==> config.mk <==
export PLATFORM = ihp-sg13g2
export DESIGN_NAME = fpu_cvt
export DESIGN_NICKNAME = d
export VERILOG_FILES = /design/src/rtl/fpu_cvt.sv
export SDC_FILE = /design/constraint.sdc
export NUM_CORES = 1
export LEC_CHECK = 0
export BUFFER_PORTS_ARGS = -buffer_cell sg13g2_buf_1
export CAP_MARGIN = 5
export CORE_MARGIN = 25
export CORE_UTILIZATION = 60
export CTS_CLUSTER_DIAMETER = 50
export DETAILED_ROUTE_END_ITERATION = 7
export HOLD_SLACK_MARGIN = 0.02
export PLACE_DENSITY = 0.82
export SYNTH_ARGS = -nofsm -noshare
export SYNTH_HDL_FRONTEND = slang
export SYNTH_SLANG_ARGS = --single-unit
==> constraint.sdc <==
create_clock -name clk -period 2.4 [get_ports clk]
set_clock_uncertainty 0.05 [all_clocks]
set_input_delay 0.72 -clock clk [delete_from_list [all_inputs] [get_ports clk]]
set_output_delay 0.72 -clock clk [all_outputs]
set_load 0.02 [all_outputs]
==> src/rtl/fpu_cvt.sv <==
// Multi-cycle int<->float converter: IDLE -> S1 (unpack/normalise) -> S2 (round/pack) -> RESP.
// Fixed three-cycle latency with start/busy/done handshake and saturation/invalid flags.
module fpu_cvt #(
    parameter int unsigned DATA_W = 16,
    parameter int unsigned EXP_W  = 8,
    parameter int unsigned BIAS   = 127,
    parameter int unsigned ROUND  = 1
) (
    input  logic              clk,
    input  logic              reset,
    input  logic              start,
    input  logic [4:0]        instr,
    input  logic [DATA_W-1:0] op,
    output logic [DATA_W-1:0] result,
    output logic              ovf,
    output logic              inv,
    output logic              busy,
    output logic              done
);
    localparam int unsigned MANT_W = DATA_W - 1 - EXP_W;
    localparam int unsigned LW     = $clog2(DATA_W);
    localparam logic [4:0] OPITOF = 5'h13;
    localparam logic [4:0] OPFTOI = 5'h12;
    localparam logic [DATA_W-1:0] INT_MAX  = {1'b0, {(DATA_W-1){1'b1}}};
    localparam logic [DATA_W-1:0] INT_MIN  = {1'b1, {(DATA_W-1){1'b0}}};
    localparam logic [EXP_W-1:0]  EXP_ONES = '1;

    typedef enum logic [1:0] {IDLE, S1, S2, RESP} state_t;
    state_t state, state_n;

    logic              accept;
    logic [4:0]        instr_r;
    logic [DATA_W-1:0] op_r;

    // stage-1 results
    logic              s1_sign, s1_zero, s1_sat;
    logic [EXP_W-1:0]  s1_exp;
    logic [DATA_W-2:0] s1_frac;
    logic [DATA_W-1:0] s1_mag;
    logic              nx_sign, nx_zero, nx_sat;
    logic [EXP_W-1:0]  nx_exp;
    logic [DATA_W-2:0] nx_frac;
    logic [DATA_W-1:0] nx_mag;

    // stage-2 results
    logic [DATA_W-1:0] s2_res, nx2_res;
    logic              s2_ovf, nx2_ovf, s2_inv, nx2_inv;

    // ITOF / FTOI unpack helpers
    logic [DATA_W-1:0] mag_i;
    logic [LW-1:0]     msb_i;
    logic [DATA_W-2:0] norm_i;
    logic [EXP_W-1:0]  exp_i;
    logic              sign_f, zero_f, sat_f;
    logic [EXP_W-1:0]  exp_f;
    logic [31:0]       e_f;
    logic [DATA_W-1:0] sig_f, mag_f;

    // round/pack helpers
    logic [MANT_W-1:0] mant_t;
    logic [MANT_W:0]   mant_sum;
    logic [EXP_W-1:0]  exp_rnd;
    logic              guard, sticky, rnd;

    assign accept = (state == IDLE) && start;

    always_ff @(posedge clk) begin
        if (reset) state <= IDLE;
        else       state <= state_n;
    end

    always_comb begin
        state_n = state;
        unique case (state)
            IDLE:    if (start) state_n = S1;
            S1:      state_n = S2;
            S2:      state_n = RESP;
            RESP:    state_n = IDLE;
            default: state_n = IDLE;
        endcase
    end

    // ITOF: magnitude, leading-one position, left-justified fraction below the leading one
    always_comb begin
        mag_i = op_r[DATA_W-1] ? -op_r : op_r;
        msb_i = '0;
        for (int i = 0; i < DATA_W; i++) begin
            if (mag_i[i]) msb_i = LW'(i);
        end
        norm_i = (DATA_W-1)'(mag_i << (LW'(DATA_W-1) - msb_i));
        exp_i  = EXP_W'(BIAS + 32'(msb_i));
    end

    // FTOI: unbiased exponent drives a left or truncating right shift of {1,mant}
    always_comb begin
        sign_f = op_r[DATA_W-1];
        exp_f  = op_r[DATA_W-2 -: EXP_W];
        e_f    = 32'(exp_f) - 32'(BIAS);
        sig_f  = DATA_W'({1'b1, op_r[MANT_W-1:0]});
        if (e_f >= 32'(MANT_W)) mag_f = sig_f << (e_f - 32'(MANT_W));
        else                    mag_f = sig_f >> (32'(MANT_W) - e_f);
        zero_f = (exp_f == '0) || (32'(exp_f) < 32'(BIAS));
        // only -2^(DATA_W-1) may legally reach the top bit
        sat_f  = (exp_f == EXP_ONES) ||
                 (!zero_f && ((e_f > 32'(DATA_W-1)) ||
                              (mag_f[DATA_W-1] && !(sign_f && (mag_f == INT_MIN)))));
    end

    always_comb begin
        nx_sign = 1'b0;
        nx_zero = 1'b0;
        nx_sat  = 1'b0;
        nx_exp  = '0;
        nx_frac = '0;
        nx_mag  = '0;
        case (instr_r)
            OPITOF: begin
                nx_sign = op_r[DATA_W-1];
                nx_zero = (op_r == '0);
                nx_exp  = exp_i;
                nx_frac = norm_i;
            end
            OPFTOI: begin
                nx_sign = sign_f;
                nx_zero = zero_f;
                nx_sat  = sat_f;
                nx_mag  = mag_f;
            end
            default: ;
        endcase
    end

    // round-to-nearest-even; mantissa carry-out bumps the exponent
    always_comb begin
        mant_t   = s1_frac[DATA_W-2 -: MANT_W];
        guard    = s1_frac[EXP_W-1];
        sticky   = |s1_frac[EXP_W-2:0];
        rnd      = (ROUND != 0) && guard && (sticky || mant_t[0]);
        mant_sum = {1'b0, mant_t} + (MANT_W+1)'(rnd);
        exp_rnd  = s1_exp + EXP_W'(mant_sum[MANT_W]);
        nx2_res  = '0;
        nx2_ovf  = 1'b0;
        nx2_inv  = 1'b0;
        case (instr_r)
            OPITOF: begin
                if (!s1_zero) nx2_res = {s1_sign, exp_rnd, mant_sum[MANT_W-1:0]};
            end
            OPFTOI: begin
                if (s1_sat) begin
                    nx2_res = s1_sign ? INT_MIN : INT_MAX;
                    nx2_ovf = 1'b1;
                end else if (!s1_zero) begin
                    nx2_res = s1_sign ? -s1_mag : s1_mag;
                end
            end
            default: nx2_inv = 1'b1;
        endcase
    end

    always_ff @(posedge clk) begin
        if (accept) begin
            instr_r <= instr;
            op_r    <= op;
        end
        if (state == S1) begin
            s1_sign <= nx_sign;
            s1_zero <= nx_zero;
            s1_sat  <= nx_sat;
            s1_exp  <= nx_exp;
            s1_frac <= nx_frac;
            s1_mag  <= nx_mag;
        end
        if (state == S2) begin
            s2_res <= nx2_res;
            s2_ovf <= nx2_ovf;
            s2_inv <= nx2_inv;
        end
    end

    always_ff @(posedge clk) begin
        if (reset) begin
            result <= '0;
            ovf    <= 1'b0;
            inv    <= 1'b0;
            busy   <= 1'b0;
            done   <= 1'b0;
        end else begin
            busy <= (state_n != IDLE);
            done <= (state == RESP);
            if (state == RESP) begin
                result <= s2_res;
                ovf    <= s2_ovf;
                inv    <= s2_inv;
            end
        end
    end
endmodule

==> flow_summary.ini, run 1 <==
[placed_design]
hpwl_um = 21400
dpl-instance-area_sq_um = 14100
io_buffers = 43
gp_congestion = 0.530

[cells_and_area]
area_delta_synth_final_pct = 13.2
layout-drive-gt1-share = 0.0328
nets = 1143
fin_util = 0.706
fin_area_sq_um = 15000
diodes = 0
fillers = 1043

[synthesis]
netlist_instances = 953
syn_area_sq_um = 13200
ys_warn_count = 1
synth_cell_type_count = 36
synth_sequential_area_ratio = 0.374
synth-seq-cells = 101
syn_area_per_cell_sq_um = 13.9

[clock_tree]
hold_buffers = 0
h-tree-depth = 4
path_clk_slew_ns = 0.03
cts_tree = done
cts_sinks = 101
worstSkewPairLatency_ns = 0.30
root_buffer = buf_8
cts_buffer_depth = 2
cts_buffers = 17

[critical_path]
cpMaxStageDelayCell = a221oi_1
critPathBufInv = 3
endpoint_kind = flip-flop
required_ns = 2.53
cp_max_fo = 8
worstReg2RegStart = op_r[4]$_DFFE_PP_
critical_path.top_delay_family = compound AO/OA/AOI/OAI gates
worst-setup-path-type = reg -> reg
rrSetupSlack_ns = 0.08
worst_ep_arrival_time_ns = 2.44
path_cells = nor4_1 -> buf_2 -> and2_2 -> a22oi_1 -> a221oi_1 -> buf_1 -> or2_1 -> buf_2 -> a21oi_1 -> mux2_1 -> nand2b_1 -> a21oi_1 -> o21ai_1
max_stage_delay_ns = 0.29
regToRegEndpoint = s1_frac[9]$_SDFFCE_PN0P_
cp-start-kind = flip-flop
worst_r2r_path_depth = 13

[route]
route.detailed.drc = 0
drt_wl_total_um = 26900
num_vias = 7195
dr.pass1.iters = 5
postRouteAntennaNets = 0
wl_per_cell_um = 23.8
vias_per_cell = 6.38
drtIter0Drc = 575

[timing]
slew_headroom = 0.822
hold_viol = 0
tightest_slew_ns = 0.445
drv_slew = 0
max_freq_mhz = 432
timing.final.crit_share = 0.965
drv_fanout = 1
setup_viol = 0
rsz0062_at_grt = true
setup-tns-final_ns = 0
min_period_ns = 2.32
holdWs_ns = 0.231

[pwr]
power.leakage_uw = 0.465
power_density_nw_per_um2 = 369
finalPower_uw = 5530
peakVddDrop_mv = 11.0

[worst_hold_path]
whs_path_depth = 1
holdCritPathClass = reg -> reg
holdPathEnd = s1_frac[0]$_SDFFCE_PN0P_
min-delay-start = s1_frac[0]$_SDFFCE_PN0P_

[floorplan]
fp.dieH_um = 199
tap_cells = 0
die_w_um = 199
pin_count = 44
std_cell_rows = 38
initial_utilization = 0.624
core_sq_um = 21200
die_area_sq_um = 39400

[grt]
use_metal3 = 0.136
grt-busiest-layer = Metal2
grtUsageTotal = 0.0918
grt_remaining_overflow = 0
grt_util_metal4 = 0.000901
grt_pass1_vias = 6884
grt_max_degree = 17
grt_pass1_wl_um = 42700
antenna_found_initial = 0
grt_util_metal2 = 0.242

[status]
violations = fanout limit
status = finished with violations

[job]
maxCapViolations = 0
==> per-layer routing <==
metal   up-vias  routed length, um
Metal1     3619                  -
Metal2     3255              13700
Metal3      311              11300
Metal4       10               1830
Metal5        -                 58
==> logic make-up (layout without fill, tap and decap cells) <==
family          Yosys count  after routing  synth area share
simple gates            375            375             0.238
compound gates          259            259             0.198
buf+inv                 138            213            0.0830
flops                   101            101             0.374
mux                      47             47            0.0719
xor+xnor                 32             32            0.0351
other cells               1            101          0.000548
==> final cells by class <==
class,instances,area (sq um),share of cell area
repair buffers,150,1120,0.0745
flip-flops and latches,101,4950,0.330
tie cells,101,733,0.0489
multi-input cells,713,7190,0.480
clock inverters,11,59.9,0.00399
clock buffers,17,749,0.0500
inverters,35,192,0.0128
==> how the worst max path moves through the flow <==
stage,startpoint,endpoint,slack (ns),depth (start not counted)
after CTS,op_r[0]$_DFFE_PP_,s1_frac[7]$_SDFFCE_PN0P_,0.04,13
after floorplan,op_r[0]$_DFFE_PP_,s1_frac[14]$_SDFFCE_PN0P_,0.35,13
after detailed placement,op_r[0]$_DFFE_PP_,s1_frac[9]$_SDFFCE_PN0P_,0.07,13
after global placement,op_r[4]$_DFFE_PP_,s1_frac[9]$_SDFFCE_PN0P_,0.12,13
final,op_r[4]$_DFFE_PP_,s1_frac[9]$_SDFFCE_PN0P_,0.08,13
after global routing,op_r[4]$_DFFE_PP_,s1_frac[14]$_SDFFCE_PN0P_,-0.06,13
==> through the flow <==
stage	std cells	worst slack, ns
floorplan	1053	0.351
global placement	1092	0.125
detailed placement	1092	0.0690
CTS	1120	0.0436
global route	1128	-0.0621
finish	1128	0.0844
==> layout by cell type, fill, tap and decap left out, types with 5 or more instances in the layout <==
cell,n
buf_1,137
nand2_1,130
o21ai_1,102
dfrbpq_1,101
tiehi,101
nor2_1,83
a21oi_1,62
a22oi_1,56
inv_1,45
mux2_1,42
nor3_1,34
nand3_1,27
xnor2_1,24
nand2b_1,22
a21o_1,22
and2_1,21
a221oi_1,17
buf_16,16
buf_2,12
or2_1,11
nand4_1,10
xor2_1,8
nor2b_1,8
nand3b_1,7
nor4_1,6
or4_1,6
mux4_1,5
==> repair_timing <==
item / 4_1_cts / 5_1_grt
endpoints found under the hold margin: 0 / 0
resized for setup: 0 / 6
setup endpoints to repair: 0 / 16
setup buffers: 0 / 8
==> state kept, by name, summed over array words and instances, names as in the netlist <==
register  cells
s1_zero       1
s2_res       16
done          1
s1_sign       1
busy          1
s1_sat        1
s1_mag       16
state         2
result       16
op_r         16
s2_inv        1
s2_ovf        1
s1_exp        6
inv           1
s1_frac      15
instr_r       5
ovf           1
==> cell usage after synthesis (all sizes together) <==
| cell type | n | area [sq um] |
|---|---|---|
| nand2 | 130 | 943 |
| buf | 103 | 907 |
| o21ai | 102 | 925 |
| dfrbpq | 101 | 4950 |
| nor2 | 85 | 624 |
| a21oi | 62 | 562 |
| a22oi | 56 | 608 |
| mux2 | 42 | 762 |
| inv | 35 | 192 |
| nor3 | 34 | 308 |
| nand3 | 27 | 245 |
| xnor2 | 24 | 348 |
| a21o | 22 | 279 |
| and2 | 22 | 200 |
| nand2b | 22 | 200 |
| a221oi | 17 | 247 |
| or2 | 11 | 99.8 |
| nand4 | 10 | 109 |
| nor2b | 9 | 85.3 |
| nor4 | 8 | 109 |
| xor2 | 8 | 116 |
| nand3b | 7 | 88.9 |
| or4 | 6 | 87.1 |
| mux4 | 5 | 191 |
| and3 | 2 | 25.4 |
| and4 | 1 | 14.5 |
| or3 | 1 | 12.7 |
| tiehi | 1 | 7.26 |
==> where the power goes <==
part           switching [uW]  internal [uW]  total [uW]
Clock                     505           1010        1520
Combinational             908            601        1510
Sequential               82.7           2420        2500
Total                    1500           4040        5530
Power figures use the tool's default switching activity.
==> run 2: changes to the inputs <==
--- a/config.mk
+++ b/config.mk
@@ -7,12 +7,14 @@
 export LEC_CHECK = 0
 export BUFFER_PORTS_ARGS = -buffer_cell sg13g2_buf_1
 export CAP_MARGIN = 5
+export CELL_PAD_IN_SITES_DETAIL_PLACEMENT = 1
+export CELL_PAD_IN_SITES_GLOBAL_PLACEMENT = 1
 export CORE_MARGIN = 25
-export CORE_UTILIZATION = 60
+export CORE_UTILIZATION = 49
 export CTS_CLUSTER_DIAMETER = 50
 export DETAILED_ROUTE_END_ITERATION = 7
 export HOLD_SLACK_MARGIN = 0.02
-export PLACE_DENSITY = 0.82
+export PLACE_DENSITY = 0.85
 export SYNTH_ARGS = -nofsm -noshare
 export SYNTH_HDL_FRONTEND = slang
 export SYNTH_SLANG_ARGS = --single-unit
==> flow_summary.ini, run 2 (same netlist as run 1, synthesis figures left out) <==
[grt]
grt_pass1_wl_um = 47700
grt_util_metal4 = 0.00145
grt_max_degree = 17
use_metal3 = 0.129
grt_pass1_vias = 7324
grt_util_metal2 = 0.235
grt-busiest-layer = Metal2
grt_remaining_overflow = 0
grtUsageTotal = 0.0885
antenna_found_initial = 0

[timing]
min_period_ns = 2.28
holdWs_ns = 0.230
drv_slew = 0
setup_viol = 0
slew_headroom = 0.775
timing.final.crit_share = 0.949
setup-tns-final_ns = 0
tightest_slew_ns = 0.565
drv_fanout = 1
max_freq_mhz = 439
hold_viol = 0

[clock_tree]
worstSkewPairLatency_ns = 0.31
h-tree-depth = 4
cts_buffers = 17
path_clk_slew_ns = 0.03
cts_buffer_depth = 2
cts_tree = done
root_buffer = buf_8
hold_buffers = 0
cts_sinks = 101

[cells_and_area]
layout-drive-gt1-share = 0.0318
mostFrequentLayoutCells = buf_1, nand2_1, o21ai_1, dfrbpq_1, tiehi
diodes = 0
area_delta_synth_final_pct = 13.7
nets = 1148
final_common_cell = buf_1

[critical_path]
worstSetupStartpoint = op_r[4]$_DFFE_PP_
required_ns = 2.53
worstReg2RegStart = op_r[4]$_DFFE_PP_
max_stage_delay_ns = 0.28
crit_top_cell = mux2_1
cpMaxStageDelayCell = a221oi_1
path_cells = nor4_1 -> buf_2 -> and2_1 -> a22oi_1 -> a221oi_1 -> buf_1 -> or2_1 -> mux2_1 -> mux2_1 -> nand2b_1 -> a21oi_1 -> o21ai_1
worst_ep_arrival_time_ns = 2.40
endpoint_kind = flip-flop
cp_max_fo = 8
cp-start-kind = flip-flop
worst-setup-path-type = reg -> reg

[route]
route.detailed.drc = 0
vias_per_cell = 6.29
drt_wl_total_um = 30100
wl_per_cell_um = 26.5
dr.pass1.iters = 5
num_vias = 7131
postRouteAntennaNets = 0
drtIter0Drc = 467

[floorplan]
std_cell_rows = 43
pin_count = 44
fp.dieH_um = 214
initial_utilization = 0.498
die_area_sq_um = 46000
tap_cells = 0
core_sq_um = 26600
die_w_um = 214

[pwr]
switching_power_uw = 1570
finalPower_uw = 5620
p_clk_frac = 0.275
seq_power_share = 0.444
peakVddDrop_mv = 7.57
power_density_nw_per_um2 = 373
p_int_uw = 4050
power.leakage_uw = 0.668
p_sw_frac = 0.279
comb_power_share = 0.280

[status]
violations = fanout limit
status = finished with violations

[job]
maxCapViolations = 0

[worst_hold_path]
min-delay-start = s1_frac[0]$_SDFFCE_PN0P_
holdCritPathClass = reg -> reg

[placed_design]
hpwl_um = 23800
gp_congestion = 0.511
io_buffers = 43
[run 2: final cells by class]
type	count	area, sq um
clock buffer	17	749
fill	1925	11500
sequential	101	4950
timing repair buffer	155	1180
inverter	35	192
multi-input combinational	713	7200
tie	101	733
clock inverter	11	59.9
[run 2: what timing repair did]
action,4_1_cts,5_1_grt
setup endpoints to repair,0,14
setup buffers,0,7
hold endpoints to repair,0,0
resized for setup,0,7
[run 2: routing by layer]
layer,share of wire,vias up,wire (um)
Metal1,-,3636,-
Metal2,0.55,3284,16400
Metal3,0.41,208,12500
Metal4,0.038,3,1150
Metal5,0.00027,-,8
[run 2: through the flow]
stage / worst slack (ns) / area (sq um) / cells / utilization
finish: 0.122 / 15100 / 1133 / 0.566
global route: -0.0248 / 15100 / 1133 / 0.566
CTS: 0.102 / 15000 / 1126 / 0.563
detailed placement: 0.106 / 14200 / 1098 / 0.533
global placement: 0.152 / 14200 / 1098 / 0.533
floorplan: 0.351 / 14000 / 1053 / -
[run 2: worst paths after layout]
check                                  end  slack [ns]  cells after the start
hold reg to reg   s1_frac[0]$_SDFFCE_PN0P_        0.23                      1
setup / recovery  s1_frac[9]$_SDFFCE_PN0P_        0.12                     12
setup reg to reg  s1_frac[9]$_SDFFCE_PN0P_        0.12                     12
hold / removal    s1_frac[0]$_SDFFCE_PN0P_        0.23                      1
[run 2: power groups by stage]
stage               combinational [uW]  clock, uW  sequential [uW]
detailed placement                1500          0             2520
global route                      1720       1640             2510
finish                            1570       1550             2500
global placement                  1460          0             2510
floorplan                         1200          0             2470
CTS                               1510       1580             2500
[run 2: worst max-delay path: cells and delay by family, from the launching register on]
family | cells | cell delay [ns]
AOI/OAI and AO/OA | 4 | 0.52
buffers and inverters | 2 | 0.33
DFF | 1 | 0.23
muxes | 2 | 0.35
and+or+nand+nor | 4 | 0.68
==> run 3: changes to the inputs <==
==> config.mk (replaced) <==
export PLATFORM = ihp-sg13g2
export DESIGN_NAME = fpu_cvt
export DESIGN_NICKNAME = d
export VERILOG_FILES = /design/src/rtl/fpu_cvt.sv
export SDC_FILE = /design/constraint.sdc
export NUM_CORES = 1
export LEC_CHECK = 0
export ABC_AREA = 1
export BUFFER_PORTS_ARGS = -buffer_cell sg13g2_buf_1
export CELL_PAD_IN_SITES_DETAIL_PLACEMENT = 1
export CELL_PAD_IN_SITES_GLOBAL_PLACEMENT = 1
export CORE_MARGIN = 25
export CORE_UTILIZATION = 47
export CTS_CLUSTER_DIAMETER = 50
export DETAILED_ROUTE_END_ITERATION = 7
export HOLD_SLACK_MARGIN = 0.02
export PLACE_DENSITY = 0.84
export SYNTH_ARGS = -nofsm -noshare
export SYNTH_HDL_FRONTEND = slang
export SYNTH_SLANG_ARGS = --single-unit
==> flow_summary.ini, run 3 <==
[status]
status = finished with violations
violations = fanout limit

[cells_and_area]
final_common_cell = nand2_1
mostFrequentLayoutCells = nand2_1, buf_1, inv_1, o21ai_1, tiehi
instances_no_fill = 1176
diodes = 0
layout-drive-gt1-share = 0.0765
nets = 1191
area_delta_synth_final_pct = 19.0

[placed_design]
post-place-cells = 1117
post-place-ws_ns = -0.0223
io_buffers = 43
gp_congestion = 0.524
hpwl_um = 22000

[synthesis]
synth_sequential_area_ratio = 0.411
synth-main-ff-cell = dfrbpq_1
synth_most_common_cell = nand2_1
syn_area_sq_um = 12000
synth_area_leaders = dfrbpq_1, nand2_1, o21ai_1
ys_warn_count = 1
synth_cell_type_count = 32
netlist_instances = 947
synth_comb_area_leader = simple AND/OR/NAND/NOR gates
synth-seq-cells = 101
synth_mux_area_frac = 0.00603
synthSimpleGateAreaFrac = 0.300
syn_area_per_cell_sq_um = 12.7
synth_common_cells = nand2_1, inv_1, o21ai_1, dfrbpq_1
synth_xor_area_frac = 0.0133
yosys.area.top_type = dfrbpq_1
synth_compound_area_frac = 0.177
synth.top_cell.area_share = 0.411

[critical_path]
max_stage_delay_ns = 0.20
critical_path.top_delay_family = simple AND/OR/NAND/NOR gates
critPathBufInv = 5
crit_top_cell = nand2_1
cpMaxStageDelayCell = nand4_1
cp-start-kind = flip-flop
cp_max_fo = 8
path_cells = nor2_2 -> nand4_1 -> buf_1 -> buf_1 -> nand2_1 -> xnor2_1 -> buf_1 -> and2_1 -> nand2_1 -> nand2_1 -> nand2_1 -> nand3_1 -> nor2b_2 -> nor2_2 -> buf_8 -> buf_1 -> nand3_1 -> and2_1 -> a21oi_1 -> nand2_1 -> o21ai_1
worstSetupStartpoint = op_r[0]$_DFFE_PP_
worst_ep_arrival_time_ns = 2.48
required_ns = 2.53
worst-setup-path-type = reg -> reg
endpoint_kind = flip-flop
worstReg2RegStart = op_r[0]$_DFFE_PP_

[route]
wl_per_cell_um = 23.9
metal2_length_um = 15200
drt_wl_total_um = 28100
postRouteAntennaNets = 0
dr.pass1.iters = 5
vias_per_cell = 5.75
wl_metal4_um = 979
route.detailed.drc = 0
drtIter0Drc = 405
num_vias = 6766
route.metal3.wl_um = 11900

[clock_tree]
cts_buffers = 17
cts_tree = done
path_clk_slew_ns = 0.03
cts_sinks = 101
worstSkewPairLatency_ns = 0.31
h-tree-depth = 4
root_buffer = buf_8
cts_buffer_depth = 2

[worst_hold_path]
min-delay-start = s1_frac[0]$_SDFFCE_PN0P_
holdCritPathClass = reg -> reg

[floorplan]
fp.dieH_um = 210
core_sq_um = 24700
tap_cells = 0
die_w_um = 210
die_area_sq_um = 44100
std_cell_rows = 41
initial_utilization = 0.487
pin_count = 44

[grt]
grt_pass1_wl_um = 43900
grtUsageTotal = 0.0825
grt_pass1_vias = 6916
grt_max_degree = 17
antenna_found_initial = 0
grt_remaining_overflow = 0

[timing]
drv_slew = 0
rsz0062_at_grt = true
min_period_ns = 2.36
slew_headroom = 0.877
timing.final.crit_share = 0.982
drv_fanout = 1
max_freq_mhz = 424
setup_viol = 0
setup-tns-final_ns = 0
tightest_slew_ns = 0.309
hold_viol = 0
fin_ws_ns = 0.0434

[pwr]
power_density_nw_per_um2 = 396
power.leakage_uw = 0.571
peakVddDrop_mv = 4.47

[job]
maxCapViolations = 0
run 3: logic make-up after synthesis:
group	Yosys count
AND/OR/NAND/NOR	438
AO/OA/AOI/OAI	225
buffers and inverters	167
XOR/XNOR	11
other	1
flip-flops	101
multiplexers	4
run 3: power by group:
group          total (uW)  switching (uW)  internal, uW
registers            2500            64.8          2430
logic                1630            1070           561
clock network        1540             524          1010
run 3: final timing paths:
check	to	slack (ns)	depth (start not counted)
worst max-delay path	s1_frac[9]$_SDFFCE_PN0P_	0.04	21
worst min-delay path	s1_frac[0]$_SDFFCE_PN0P_	0.23	1
worst max register to register	s1_frac[9]$_SDFFCE_PN0P_	0.04	21
worst min register to register	s1_frac[0]$_SDFFCE_PN0P_	0.23	1
run 3: worst reg2reg max path: stages, from the launching register on:
cell and delay [ns]:
dfrbpq_1 0.19, nor2_2 0.10, nand4_1 0.20, buf_1 0.12
buf_1 0.08, nand2_1 0.05, xnor2_1 0.11, buf_1 0.12
and2_1 0.09, nand2_1 0.05, nand2_1 0.08, nand2_1 0.05
nand3_1 0.08, nor2b_2 0.11, nor2_2 0.13, buf_8 0.12
buf_1 0.08, nand3_1 0.12, and2_1 0.11, a21oi_1 0.08
nand2_1 0.08, o21ai_1 0.04
run 3: area by class of cell:
cell class / count / area [sq um]
fill: 1879 / 10400
multi-input combinational: 678 / 6020
sequential: 101 / 4950
timing repair buffer: 144 / 1110
clock buffer: 17 / 749
tie: 101 / 733
inverter: 124 / 700
clock inverter: 11 / 59.9
run 3: routing by layer:
layer / global-route usage / share of wire
Metal2: 0.211 / 0.54
Metal3: 0.128 / 0.42
Metal4: 0 / 0.035
Metal5: 0 / 0
run 3: through the flow:
| step | power, uW | hold slack (ns) | cell area (sq um) | utilization |
|---|---|---|---|---|
| after CTS | 5530 | 0.229 | 14000 | 0.568 |
| after detailed placement | 3970 | 0.220 | 13200 | 0.534 |
| final | 5670 | 0.228 | 14300 | 0.580 |
| after global routing | 5940 | 0.246 | 14300 | 0.580 |
| after floorplan | 3620 | 0.207 | 12800 | - |
| after global placement | 3940 | 0.221 | 13200 | 0.534 |
run 3: what timing repair did:
item,4_1_cts,5_1_grt
endpoints found under the setup margin,6,24
pin swaps,2,22
hold buffers,0,0
endpoints found under the hold margin,0,0
resized for setup,0,29
setup buffers,4,27
